**config.mk**
```make
export PLATFORM = ihp-sg13g2
export DESIGN_NAME = da_wave_gen
export DESIGN_NICKNAME = d
export VERILOG_FILES = /design/src/rtl/da_wave_gen.sv
export SDC_FILE = /design/constraint.sdc
export NUM_CORES = 1
export LEC_CHECK = 0
export BUFFER_PORTS_ARGS = -buffer_cell sg13g2_buf_2
export CORE_UTILIZATION = 55
export CTS_CLUSTER_SIZE = 7
export DETAILED_ROUTE_END_ITERATION = 12
export PLACE_DENSITY = 0.84
export SETUP_SLACK_MARGIN = 0.02
export SLEW_MARGIN = 20
export SYNTH_ARGS = -nofsm -noshare
export SYNTH_HDL_FRONTEND = slang
export SYNTH_SLANG_ARGS = --single-unit
```
**constraint.sdc**
```tcl
create_clock -name sys_clk -period 3.4 [get_ports sys_clk]
set_clock_uncertainty 0.2 [all_clocks]
set_input_delay 0.34 -clock sys_clk [delete_from_list [all_inputs] [get_ports sys_clk]]
set_output_delay 0.34 -clock sys_clk [all_outputs]
set_load 0.02 [all_outputs]
```
**src/rtl/da_wave_gen.sv**
```systemverilog
// Phase-accumulator DAC waveform source: square/saw/triangle/sine, scaled, at sys_clk/CLK_DIV.
// Define DA_WAVE_SINE_EN to build the sine quarter-wave table; otherwise wave 3 yields midscale.
module da_wave_gen #(
  parameter int unsigned CLK_DIV = 4,
  parameter int unsigned PHASE_W = 32
) (
  input  logic               sys_clk,
  input  logic               sys_rst_n,
  input  logic               enable,
  input  logic               cfg_valid,
  output logic               cfg_ready,
  input  logic [PHASE_W-1:0] cfg_freq,
  input  logic [1:0]         cfg_wave,
  input  logic [7:0]         cfg_amp,
  output logic               da_clk,
  output logic [7:0]         da_data
);

  localparam int unsigned     CntW    = $clog2(CLK_DIV);
  localparam logic [CntW-1:0] CntMax  = CntW'(CLK_DIV - 1);
  localparam logic [CntW-1:0] CntHalf = CntW'(CLK_DIV / 2);

  logic [CntW-1:0]    cnt_q, cnt_d;
  logic               da_clk_q, da_clk_d;
  logic [PHASE_W-1:0] acc_q, acc_d;
  logic [PHASE_W-1:0] freq_q, freq_d, sh_freq_q, sh_freq_d;
  logic [1:0]         wave_q, wave_d, sh_wave_q, sh_wave_d;
  logic [7:0]         amp_q, amp_d, sh_amp_q, sh_amp_d;
  logic               pending_q, pending_d;
  logic               tick_q, scale_en_q;
  logic [7:0]         raw_q, raw_d, scaled_q, scaled_d, da_data_q, da_data_d;

  logic               tick;
  logic [7:0]         p;
  logic [7:0]         raw_val, sine_val, scaled_val;
  logic signed [18:0] s_ext, g_ext, prod;
  logic               unused_prod;

  assign tick      = (cnt_q == CntMax);
  assign p         = acc_q[PHASE_W-1 -: 8];
  assign cfg_ready = !pending_q;
  assign da_clk    = da_clk_q;
  assign da_data   = da_data_q;

`ifdef DA_WAVE_SINE_EN
  // First quadrant of round-half-up(127.5 + 127.5*sin(2*pi*k/256)), k = 0..64.
  function automatic logic [7:0] sine_quarter(input logic [6:0] k);
    logic [7:0] q;
    q = 8'd255;
    case (k)
      7'd0:  q = 8'd128; 7'd1:  q = 8'd131; 7'd2:  q = 8'd134; 7'd3:  q = 8'd137;
      7'd4:  q = 8'd140; 7'd5:  q = 8'd143; 7'd6:  q = 8'd146; 7'd7:  q = 8'd149;
      7'd8:  q = 8'd152; 7'd9:  q = 8'd155; 7'd10: q = 8'd158; 7'd11: q = 8'd162;
      7'd12: q = 8'd165; 7'd13: q = 8'd167; 7'd14: q = 8'd170; 7'd15: q = 8'd173;
      7'd16: q = 8'd176; 7'd17: q = 8'd179; 7'd18: q = 8'd182; 7'd19: q = 8'd185;
      7'd20: q = 8'd188; 7'd21: q = 8'd190; 7'd22: q = 8'd193; 7'd23: q = 8'd196;
      7'd24: q = 8'd198; 7'd25: q = 8'd201; 7'd26: q = 8'd203; 7'd27: q = 8'd206;
      7'd28: q = 8'd208; 7'd29: q = 8'd211; 7'd30: q = 8'd213; 7'd31: q = 8'd215;
      7'd32: q = 8'd218; 7'd33: q = 8'd220; 7'd34: q = 8'd222; 7'd35: q = 8'd224;
      7'd36: q = 8'd226; 7'd37: q = 8'd228; 7'd38: q = 8'd230; 7'd39: q = 8'd232;
      7'd40: q = 8'd234; 7'd41: q = 8'd235; 7'd42: q = 8'd237; 7'd43: q = 8'd238;
      7'd44: q = 8'd240; 7'd45: q = 8'd241; 7'd46: q = 8'd243; 7'd47: q = 8'd244;
      7'd48: q = 8'd245; 7'd49: q = 8'd246; 7'd50: q = 8'd248; 7'd51: q = 8'd249;
      7'd52: q = 8'd250; 7'd53: q = 8'd250; 7'd54: q = 8'd251; 7'd55: q = 8'd252;
      7'd56: q = 8'd253; 7'd57: q = 8'd253; 7'd58: q = 8'd254; 7'd59: q = 8'd254;
      7'd60: q = 8'd254; default: q = 8'd255;
    endcase
    return q;
  endfunction

  logic [6:0] sine_idx;
  logic [7:0] sine_mag;

  // Negative half mirrors as 255-mag, except p=128 where sin is exactly zero.
  always_comb begin
    sine_idx = p[6] ? (7'd64 - {1'b0, p[5:0]}) : {1'b0, p[5:0]};
    sine_mag = sine_quarter(sine_idx);
    if (!p[7])              sine_val = sine_mag;
    else if (p[6:0] == '0)  sine_val = 8'h80;
    else                    sine_val = ~sine_mag;
  end
`else
  assign sine_val = 8'h80;
`endif

  always_comb begin
    raw_val = p;
    case (wave_q)
      2'd0:    raw_val = p[7] ? 8'h00 : 8'hFF;
      2'd1:    raw_val = p;
      2'd2:    raw_val = p[7] ? ~{p[6:0], 1'b0} : {p[6:0], 1'b0};
      default: raw_val = sine_val;
    endcase
  end

  // (raw-128)*(amp+1) >>> 8, then +128; the result always fits in 8 bits.
  assign s_ext       = $signed({{12{~raw_q[7]}}, raw_q[6:0]});
  assign g_ext       = $signed({10'b0, {1'b0, amp_q} + 9'd1});
  assign prod        = s_ext * g_ext;
  assign scaled_val  = {~prod[15], prod[14:8]};
  assign unused_prod = ^{prod[18:16], prod[7:0]};

  always_comb begin
    cnt_d     = tick ? '0 : cnt_q + CntW'(1);
    da_clk_d  = (cnt_d >= CntHalf);
    acc_d     = acc_q;
    freq_d    = freq_q;
    wave_d    = wave_q;
    amp_d     = amp_q;
    sh_freq_d = sh_freq_q;
    sh_wave_d = sh_wave_q;
    sh_amp_d  = sh_amp_q;
    pending_d = pending_q;
    da_data_d = da_data_q;

    if (tick) begin
      acc_d     = enable ? acc_q + freq_q : '0;
      da_data_d = enable ? scaled_q : 8'h80;
    end
    if (cfg_valid && !pending_q) begin
      sh_freq_d = cfg_freq;
      sh_wave_d = cfg_wave;
      sh_amp_d  = cfg_amp;
      pending_d = 1'b1;
    end
    // pending_q is only set after the accepting edge, so a same-edge tick does not apply.
    if (tick && pending_q) begin
      freq_d    = sh_freq_q;
      wave_d    = sh_wave_q;
      amp_d     = sh_amp_q;
      pending_d = 1'b0;
    end

    raw_d    = tick_q     ? raw_val    : raw_q;
    scaled_d = scale_en_q ? scaled_val : scaled_q;
  end

  always_ff @(posedge sys_clk or negedge sys_rst_n) begin
    if (!sys_rst_n) begin
      cnt_q      <= '0;
      da_clk_q   <= 1'b0;
      acc_q      <= '0;
      freq_q     <= '0;
      wave_q     <= 2'd1;
      amp_q      <= 8'hFF;
      sh_freq_q  <= '0;
      sh_wave_q  <= 2'd1;
      sh_amp_q   <= 8'hFF;
      pending_q  <= 1'b0;
      tick_q     <= 1'b0;
      scale_en_q <= 1'b0;
      raw_q      <= 8'h80;
      scaled_q   <= 8'h80;
      da_data_q  <= 8'h80;
    end else begin
      cnt_q      <= cnt_d;
      da_clk_q   <= da_clk_d;
      acc_q      <= acc_d;
      freq_q     <= freq_d;
      wave_q     <= wave_d;
      amp_q      <= amp_d;
      sh_freq_q  <= sh_freq_d;
      sh_wave_q  <= sh_wave_d;
      sh_amp_q   <= sh_amp_d;
      pending_q  <= pending_d;
      tick_q     <= tick;
      scale_en_q <= tick_q;
      raw_q      <= raw_d;
      scaled_q   <= scaled_d;
      da_data_q  <= da_data_d;
    end
  end

endmodule

```
==> results of run 1 <==
==> sequential cells by signal (all words and copies together) (netlist names), 8 cells and up <==
signal	flops
acc_q	32
amp_q	8
da_data	8
freq_q	32
raw_q	8
scaled_q	8
sh_amp_q	8
sh_freq_q	32
==> report_power, final <==
part	internal, uW	switching (uW)
clock	1410	651
sequential	2960	373
combinational	2330	2920
==> path summary, 6_finish.rpt <==
kind | start | endpoint | slack, ps | depth (start not counted)
worst max-delay path | amp_q[1] | scaled_q[6] | 1 | 24
worst min-delay path | enable | acc_q[31] | 60 | 4
worst max register to register | amp_q[1] | scaled_q[6] | 1 | 24
worst min register to register | cnt_q[0] | cnt_q[0] | 70 | 1
max in group asynchronous | sys_rst_n | sh_freq_q[7] | 1800 | 5
min in group asynchronous | sys_rst_n | freq_q[16] | 380 | 2
==> final cells by class <==
class,count,area [sq um]
clock buffers,49,1504
clock inverters,15,81.65
fillers,1632,12300
inverters,89,488.1
multi-input cells,1075,11500
flip-flops and latches,145,7116
repair buffers,327,3028
==> cell usage in the layout (no fill, tap or decap), types with 24 or more instances in the layout <==
master / n
o21ai_1: 144
buf_2: 86
dfrbpq_1: 138
xor2_1: 26
a22oi_1: 66
xnor2_1: 79
nor2_1: 92
nand2_1: 135
buf_1: 187
mux2_1: 94
nand2b_1: 35
nor3_1: 47
dlygate4sd3_1: 44
a21oi_1: 97
a21o_1: 42
and2_1: 24
nand3_1: 40
nor2b_1: 26
buf_8: 36
inv_1: 102
==> worst min-delay path, cell delays in order <==
cell	delay, ps
buf_2	70
nand2_1	40
mux2_1	100
o21ai_1	40
==> metal layers <==
layer	vias to the layer above	GRT usage, %	wire [um]
Metal2	5364	32.55	24150
Metal3	732	14.56	16500
Metal1	5562	-	-
Metal4	19	0.9778	4835
Metal5	-	0	112
==> stage by stage <==
stage	setup TNS, ps	utilization, %	area [sq um]	total power (uW)
after floorplan	0	-	20040	6974
after global placement	0	57.98	20880	7857
after detailed placement	-131.7	57.98	20880	8060
after CTS	0	64.54	23250	10230
after global routing	-396.4	65.86	23720	11280
final	0	65.86	23720	10640
==> repair_timing <==
action / CTS / global route
hold buffers: 44 / 0
endpoints found under the setup margin: 3 / 10
resized for setup: 6 / 53
pin swaps: 7 / 43
endpoints found under the hold margin: 45 / 0
setup buffers: 5 / 32
==> cell families (layout without fill, tap and decap cells) <==
logic type	count (synthesis)	after routing	share of synthesized area [%]
flip-flops	145	145	35.44
AO/OA/AOI/OAI	374	374	18.79
multiplexers	94	94	8.510
XOR/XNOR	105	105	7.605
buffers and inverters	226	480	7.904
AND/OR/NAND/NOR	502	502	21.75
==> summary.md, run 1 <==
| Metric | Value |
|---|---|
| Placer Congestion | 0.5325 |
| WHS | 57.48 ps |
| Clock transition at the registers of the reported paths | 30 ps |
| Ranking of synthesized cells by area | dfrbpq_1 35%, mux2_1 8.5%, o21ai_1 6.5% |
| Most used standard cell by instance count after synthesis | dfrbpq_1 |
| Slew headroom | 86.41% |
| Power Dens Cells | 448.7 nW/um^2 |
| Largest net degree at the start of global routing | 17 |
| # nets final | 1733 |
| P_leak | 0.9630 uW |
| Wire length per cell | 26.82 um |
| CP Data Required Time | 3450 ps |
| Hold crit path type | in -> reg |
| Core Area | 36020 sq um |
| Critical path fanouts, max | 8 |
| Unrepaired setup endpoints after global routing | true |
| Number of synthesized register bits | 145 |
| Fin worst setup slack | 1.232 ps |
| Max_cap viols | 0 |
| First-pass GRT wire length | 70500 um |
| Netlist cell types | 36 |
| Delay-heaviest family, CP | simple AND/OR/NAND/NOR gates |
| Max-fanout violation count | 1 |
| Htree depth | 5 |
| Pin slew with the least headroom to its limit | 340.9 ps |
| Antenna viol nets, final | 0 |
| Worst EP arrival | 3450 ps |
| DRC Markers | 0 |
| CTS tree | done |
| Share of the synthesized area in the top cell type | 35.44% |
| Synthesized cell area | 20040 sq um |
| Non-filler cells, final | 1700 |
| Sequential share of the synthesized area | 35.44% |
| Final period utilization | 99.96% |
| Area growth syn-to-layout | 18.34% |
| Final setup fails | 0 |
| Clock Path Buffers | 3 |
| Chip width | 225.9 um |
| Gr ovfl total | 0 |
| Fmax achieved | 294.2 MHz |
| CP Capture Type | flop |
| Crit path launch type | flop |
| Vias per cell | 6.869 |
| Vias in the first global route | 10530 |
| Cts bufs inserted | 49 |
| Critical path type | reg -> reg |
| Synth warnings | 1 |
| Die Y-Extent | 225.9 um |
| Total number of vias | 11680 |
| DRT iter0 DRCs | 934 |
| Tapcell count | 0 |
| Skew-Pair Late Insertion Delay | 380 ps |
| Proportion of layout cells with a drive suffix above 1 | 11.65% |
| Clk sinks | 145 |
| Dpl ws | -65.34 ps |
| CTS root buffer | buf_8 |
| I/O Buffers | 55 |
| Total Wirelength | 45590 um |
| Failing checks | fanout limit |
| Cells after synthesis | 1446 |
| Cell Chain, Critical Path | buf_4 -> buf_4 -> nand2b_1 -> nand2_1 -> and3_1 -> o21ai_1 -> nand3_1 -> and3_1 -> or4_1 -> and2_1 -> and3_1 -> or4_1 -> buf_2 -> nand4_1 -> and3_2 -> nand2b_2 -> o21ai_1 -> buf_2 -> nand3_1 -> a21oi_2 -> o21ai_1 -> mux2_1 -> xnor2_1 -> mux2_1 |
| Count of final hold-check violations | 0 |
| Final slew viol count | 0 |
| Max VDD drop | 20130 uV |
| Total track usage | 11.49% |
| Die footprint | 51030 sq um |
| Post-synth top cells | 145 x dfrbpq_1, 144 x o21ai_1, 136 x nand2_1, 115 x buf_1, 103 x a21oi_1 |
| Placement row count | 50 |
| First-pass iteration count of the detailed router | 5 |
| Initial antenna violation count | 0 |
| Buffers and inverters on the worst path | 4 |
| Synthesized Nets | 1492 |
| Top_reg_cell synth | dfrbpq_1 |
| Minimum clock period | 3399 ps |
| Ant diodes | 0 |
| Max stage delay on crit path | 240 ps |
| Synth area leader | dfrbpq_1 |
| I/O pin count | 56 |
| Syn Area/Cell | 13.86 sq um |
| Critical-path top delay cell | or4_1 |
| Status | finished with violations |
| Initial core utilization | 55.65% |
| DP Wirelength | 29610 um |
| Placed insts | 1555 |
Power figures use the tool's default switching activity.
==> run 2, diff against run 1 <==
- PLACE_DENSITY: 0.84 -> 0.81
- clock period: 3.4 -> 4.3 ns (I/O delays scaled with it)
==> run 2 against run 1 <==
The run still ends with fanout limit unresolved. Worst hold slack got worse by 9.4 ps. Die area unchanged. Maximum frequency decreased by 14%. Register-to-register slack improved by 360 ps.
==> summary.md, run 2 (synthesized netlist as in run 1, its figures left out) <==
| Metric | Value |
|---|---|
| Initial core utilization | 55.65% |
| Critical path fanouts, max | 8 |
| Htree depth | 5 |
| Hold crit path type | in -> reg |
| Minimum clock period | 3934 ps |
| Power Dens Cells | 351.1 nW/um^2 |
| Area growth syn-to-layout | 11.33% |
| WL Metal3 | 15100 um |
| Largest net degree at the start of global routing | 17 |
| Die Y-Extent | 225.9 um |
| P_leak | 1.011 uW |
| Vias in the first global route | 9797 |
| Cts bufs inserted | 49 |
| Clock Path Buffers | 3 |
| Total number of vias | 10310 |
| Crit path from | amp_q[3] |
| Critical Path Sink | scaled_q[4] |
| Max stage delay on crit path | 280 ps |
| First-pass iteration count of the detailed router | 5 |
| Total track usage | 9.531% |
| Status | finished with violations |
| Most common cell after layout, fill and taps aside | dfrbpq_1 |
| TNS Setup | 0 ps |
| Part of the power in registers | 33.1% |
| Setup bufs post-CTS | 0 |
| Ant diodes | 0 |
| I/O Buffers | 55 |
| Unrepaired setup endpoints after global routing | false |
| Hold buffers post-CTS | 8 |
| Sw Share | 35.96% |
| Core Util, Final | 61.96% |
| Dpl ws | 465.8 ps |
| Tapcell count | 0 |
| Biggest regs | acc_q x32, freq_q x32, sh_freq_q x32 |
| Pin slew with the least headroom to its limit | 475.0 ps |
| Gr ovfl total | 0 |
| Max VDD drop | 9466 uV |
| Path depth of the worst reg2reg path | 22 |
| Fin worst setup slack | 366.1 ps |
| Clk sinks | 145 |
| Proportion of layout cells with a drive suffix above 1 | 7.600% |
| Vias per cell | 6.526 |
| Design Power | 7834 uW |
| Count of final hold-check violations | 0 |
| Antenna viol nets, final | 0 |
| Skew-Pair Late Insertion Delay | 380 ps |
| Chip width | 225.9 um |
| Failing checks | fanout limit |
| CTS root buffer | buf_8 |
| Clock power share | 20.4% |
| Max_cap viols | 0 |
| Clock transition at the registers of the reported paths | 30 ps |
| DP Wirelength | 27750 um |
| Core Area | 36020 sq um |
| Cell Chain, Critical Path | buf_1 -> nor4_2 -> buf_1 -> nand2_2 -> and3_1 -> a21oi_1 -> xor2_1 -> buf_1 -> nand3_1 -> nand4_1 -> nand4_1 -> xor2_1 -> nor3_1 -> a21oi_1 -> and3_2 -> o21ai_1 -> nand2_2 -> o21ai_1 -> a21oi_1 -> or3_1 -> xnor2_1 -> a21oi_2 |
| Comb power frac | 46.5% |
| Slew headroom | 81.05% |
| CTS tree | done |
| Critical-path top delay cell | nor4_2 |
| WL Metal4 | 1897 um |
| Hold wc startpoint | cfg_freq[14] |
| Crit path launch type | flop |
| DP Area | 20390 sq um |
| Critical path type | reg -> reg |
| Placement row count | 50 |
| Post-layout instance area | 22320 sq um |
| First-pass GRT wire length | 60320 um |
| Most frequent cells in the layout | 145 x dfrbpq_1, 144 x o21ai_1, 136 x nand2_1 |
| Placer Congestion | 0.4920 |
| Final slew viol count | 0 |
| CP Data Required Time | 4340 ps |
| Final period utilization | 91.49% |
| R2R Setup Slk | 370 ps |
| Net load switching power | 2817 uW |
| Post-cts sizing count | 0 |
| Fmax achieved | 254.2 MHz |
| DRC Markers | 0 |
| Final setup fails | 0 |
| Initial antenna violation count | 0 |
| # nets final | 1612 |
| Worst EP arrival | 3980 ps |
| CP Capture Type | flop |
| Internal power | 5016 uW |
| Max-fanout violation count | 1 |
| DRT iter0 DRCs | 689 |
| I/O pin count | 56 |
| WL Metal2 | 20260 um |
| RR Endpoint | scaled_q[4] |
| Worst R2R Start | amp_q[3] |
| Fill cell count | 1819 |
| Total Wirelength | 37270 um |
| Wire length per cell | 23.60 um |
| Die footprint | 51030 sq um |
-- run 2: changes by cell type in the layout (fill, tap and decap cells not counted), sizes merged --
cell / change
dlygate4sd3: -23
buf: -98
-- run 2: through the flow --
stage | hold slack (ps) | cells
final | 48.07 | 1579
after global placement | 57.75 | 1494
after CTS | 14.98 | 1566
after detailed placement | 63.43 | 1494
after global routing | -1.100 | 1579
after floorplan | -8.934 | 1446
-- run 2: power by group through the flow --
| stage | combinational [uW] | clock, uW | sequential, uW |
|---|---|---|---|
| 2_1_floorplan | 3080 | 0 | 2440 |
| 3_3_place_gp | 3440 | 0 | 2590 |
| 3_5_place_dp | 3560 | 0 | 2600 |
| 4_1_cts | 3600 | 1610 | 2590 |
| 5_1_grt | 4040 | 1690 | 2630 |
| 6_report | 3640 | 1600 | 2590 |
-- run 2: worst min path at each step --
stage | to | cells past startpoint
detailed placement | cnt_q[0] | 1
global route | sh_wave_q[1] | 2
finish | sh_freq_q[14] | 2
CTS | sh_amp_q[6] | 2
floorplan | scale_en_q | 0
global placement | cnt_q[0] | 1
-- run 2: critical path: cells and delay by family (launching register included) --
family          cells  cell delay (ps)
compound gates      6              650
xor+xnor            3              550
buf+inv             3              590
flops               1              220
simple gates       10             1570
-- run 2: routing by layer --
layer | vias to the layer above | track usage [%] | share of wire, %
Metal3 | 341 | 13.79 | 41
Metal4 | 4 | 0.1887 | 5.1
Metal5 | - | 0 | 0.059
Metal2 | 4640 | 25.41 | 54
Metal1 | 5320 | - | -
-- run 2: layout make-up --
type | instances | area [sq um] | area share, %
Inverter | 89 | 484.4 | 2.171
Clock buffer | 49 | 1504 | 6.740
Timing Repair Buffer | 206 | 1785 | 8.001
Clock inverter | 15 | 81.65 | 0.3659
Sequential cell | 145 | 7103 | 31.83
Multi-Input combinational cell | 1075 | 11360 | 50.89
==> run 3, diff against run 2 <==
- RECOVER_POWER: default -> 50
==> run 3 against run 2 <==
Final area hardly changed. Highest routed layer unchanged. Critical endpoint unchanged. Sequential share of layout area hardly changed. Combinational power hardly changed. Critical path type unchanged. Worst hold slack hardly changed. Sequential cell count stayed put. The flow still finishes with violations (fanout limit).
==> summary.md, run 3 (synthesized netlist as in run 1, its figures left out) <==
| Metric | Value |
|---|---|
| Worst EP arrival | 3970 ps |
| Core Area | 36020 sq um |
| Part of the power in registers | 33.1% |
| Die footprint | 51030 sq um |
| I/O pin count | 56 |
| Area growth syn-to-layout | 11.26% |
| Hold Path Depth | 2 |
| WL Metal4 | 1840 um |
| Initial core utilization | 55.65% |
| Skew-Pair Late Insertion Delay | 380 ps |
| DRT iter0 DRCs | 694 |
| Total Wirelength | 37200 um |
| Total number of vias | 10290 |
| Htree depth | 5 |
| CTS tree | done |
| Path depth of the worst reg2reg path | 22 |
| Clk sinks | 145 |
| Clock transition at the registers of the reported paths | 30 ps |
| Hold EP | sh_freq_q[14] |
| Most frequent cells in the layout | 145 x dfrbpq_1, 144 x o21ai_1, 138 x buf_1 |
| Antenna viol nets, final | 0 |
| WL Metal3 | 15080 um |
| Final setup fails | 0 |
| Initial antenna violation count | 0 |
| CP Data Required Time | 4340 ps |
| Placed insts | 1494 |
| WL Metal2 | 20250 um |
| Count of final hold-check violations | 0 |
| Fmax achieved | 254.8 MHz |
| R2R Setup Slk | 370 ps |
| Final slew viol count | 0 |
| Largest net degree at the start of global routing | 17 |
| Critical path type | reg -> reg |
| Status | finished with violations |
| Worst R2R Start | amp_q[3] |
| Critical path fanouts, max | 8 |
| Biggest regs | acc_q x32, freq_q x32, sh_freq_q x32 |
| Crit path launch type | flop |
| Hold crit path type | in -> reg |
| Non-filler cells, final | 1579 |
| Max_cap viols | 0 |
| CTS root buffer | buf_8 |
| Net load switching power | 2814 uW |
| Die Y-Extent | 225.9 um |
| Tapcell count | 0 |
| First-pass iteration count of the detailed router | 5 |
| Total track usage | 9.531% |
| Sw Share | 35.95% |
| Slew headroom | 81.05% |
| I/O Buffers | 55 |
| Vias in the first global route | 9797 |
| Chip width | 225.9 um |
| Max-fanout violation count | 1 |
| Hold wc startpoint | cfg_freq[14] |
| RR Endpoint | scaled_q[4] |
| Internal power | 5012 uW |
| Ant diodes | 0 |
| Placement row count | 50 |
| Gr ovfl total | 0 |
| Comb power frac | 46.4% |
| Wire length per cell | 23.56 um |
| Pin slew with the least headroom to its limit | 475.0 ps |
| CP Capture Type | flop |
| Minimum clock period | 3925 ps |
| First-pass GRT wire length | 60320 um |
| Cts bufs inserted | 49 |
| Unrepaired setup endpoints after global routing | false |
| Failing checks | fanout limit |
| Clock Path Buffers | 3 |
| # nets final | 1612 |
| Clock power share | 20.4% |
| Final period utilization | 91.28% |
| Power Dens Cells | 351.0 nW/um^2 |
| DRC Markers | 0 |
| Proportion of layout cells with a drive suffix above 1 | 7.093% |
| TNS Setup | 0 ps |
| Vias per cell | 6.516 |
| Placer Congestion | 0.4920 |
| Most common cell after layout, fill and taps aside | dfrbpq_1 |
| P_leak | 1.011 uW |
| Max VDD drop | 9484 uV |
| DP Wirelength | 27750 um |
==> run 3: worst max path at each step <==
stage	from	to	slack (ps)	cells after the start
after detailed placement	amp_q[3]	scaled_q[4]	470	22
after global routing	amp_q[3]	scaled_q[4]	30	22
after global placement	amp_q[3]	scaled_q[4]	610	21
final	amp_q[3]	scaled_q[4]	370	22
after CTS	amp_q[3]	scaled_q[4]	460	22
after floorplan	amp_q[0]	scaled_q[4]	980	22
==> run 3: per-stage QoR <==
| stage | hold WS (ps) | setup slack [ps] | area (sq um) | utilization (%) | power (uW) |
|---|---|---|---|---|---|
| 4_1_cts | 14.98 | 455.1 | 22100 | 61.37 | 7804 |
| 5_1_grt | -1.100 | 27.98 | 22300 | 61.92 | 8355 |
| 3_5_place_dp | 63.43 | 465.8 | 20390 | 56.60 | 6160 |
| 2_1_floorplan | -8.934 | 980.0 | 20040 | - | 5514 |
| 6_report | 48.19 | 374.9 | 22300 | 61.92 | 7828 |
| 3_3_place_gp | 57.75 | 614.6 | 20390 | 56.60 | 6025 |
==> run 3: critical path, cell delays in order, from the launching register on <==
cell	delay (ps)
dfrbpq_1	230
buf_1	160
nor4_2	290
buf_1	220
nand2_2	150
and3_1	140
a21oi_1	90
xor2_1	220
buf_1	200
nand3_1	150
nand4_1	90
nand4_1	220
xor2_1	230
nor3_1	130
a21oi_1	90
and3_2	110
o21ai_1	190
nand2_2	140
o21ai_1	120
a21oi_1	80
or3_1	160
xnor2_1	100
a21oi_2	70
==> run 3: cell type report <==
class	instances	area [sq um]
timing repair buffer	206	1771
inverter	89	484.4
sequential	145	7103
clock inverter	15	81.65
clock buffer	49	1504
multi-input combinational	1075	11360
fill	1824	13720
==> run 3: repair_timing <==
item	CTS	global route
gates resized for setup	0	0
endpoints found under the hold margin	8	13
hold buffers	8	13
setup buffers	0	0
==> run 3: per-layer routing <==
metal   vias to the layer above  share of wire, %  track usage (%)
Metal5                        -             0.059                0
Metal4                        4               4.9           0.1887
Metal1                     5325                 -                -
Metal3                      337                41            13.79
Metal2                     4622                54            25.41
==> run 3: power groups by stage <==
stage | registers [uW] | logic, uW | clock network, uW
global placement | 2590 | 3440 | 0
detailed placement | 2600 | 3560 | 0
floorplan | 2440 | 3080 | 0
CTS | 2590 | 3600 | 1610
global route | 2630 | 4040 | 1690
finish | 2590 | 3630 | 1600
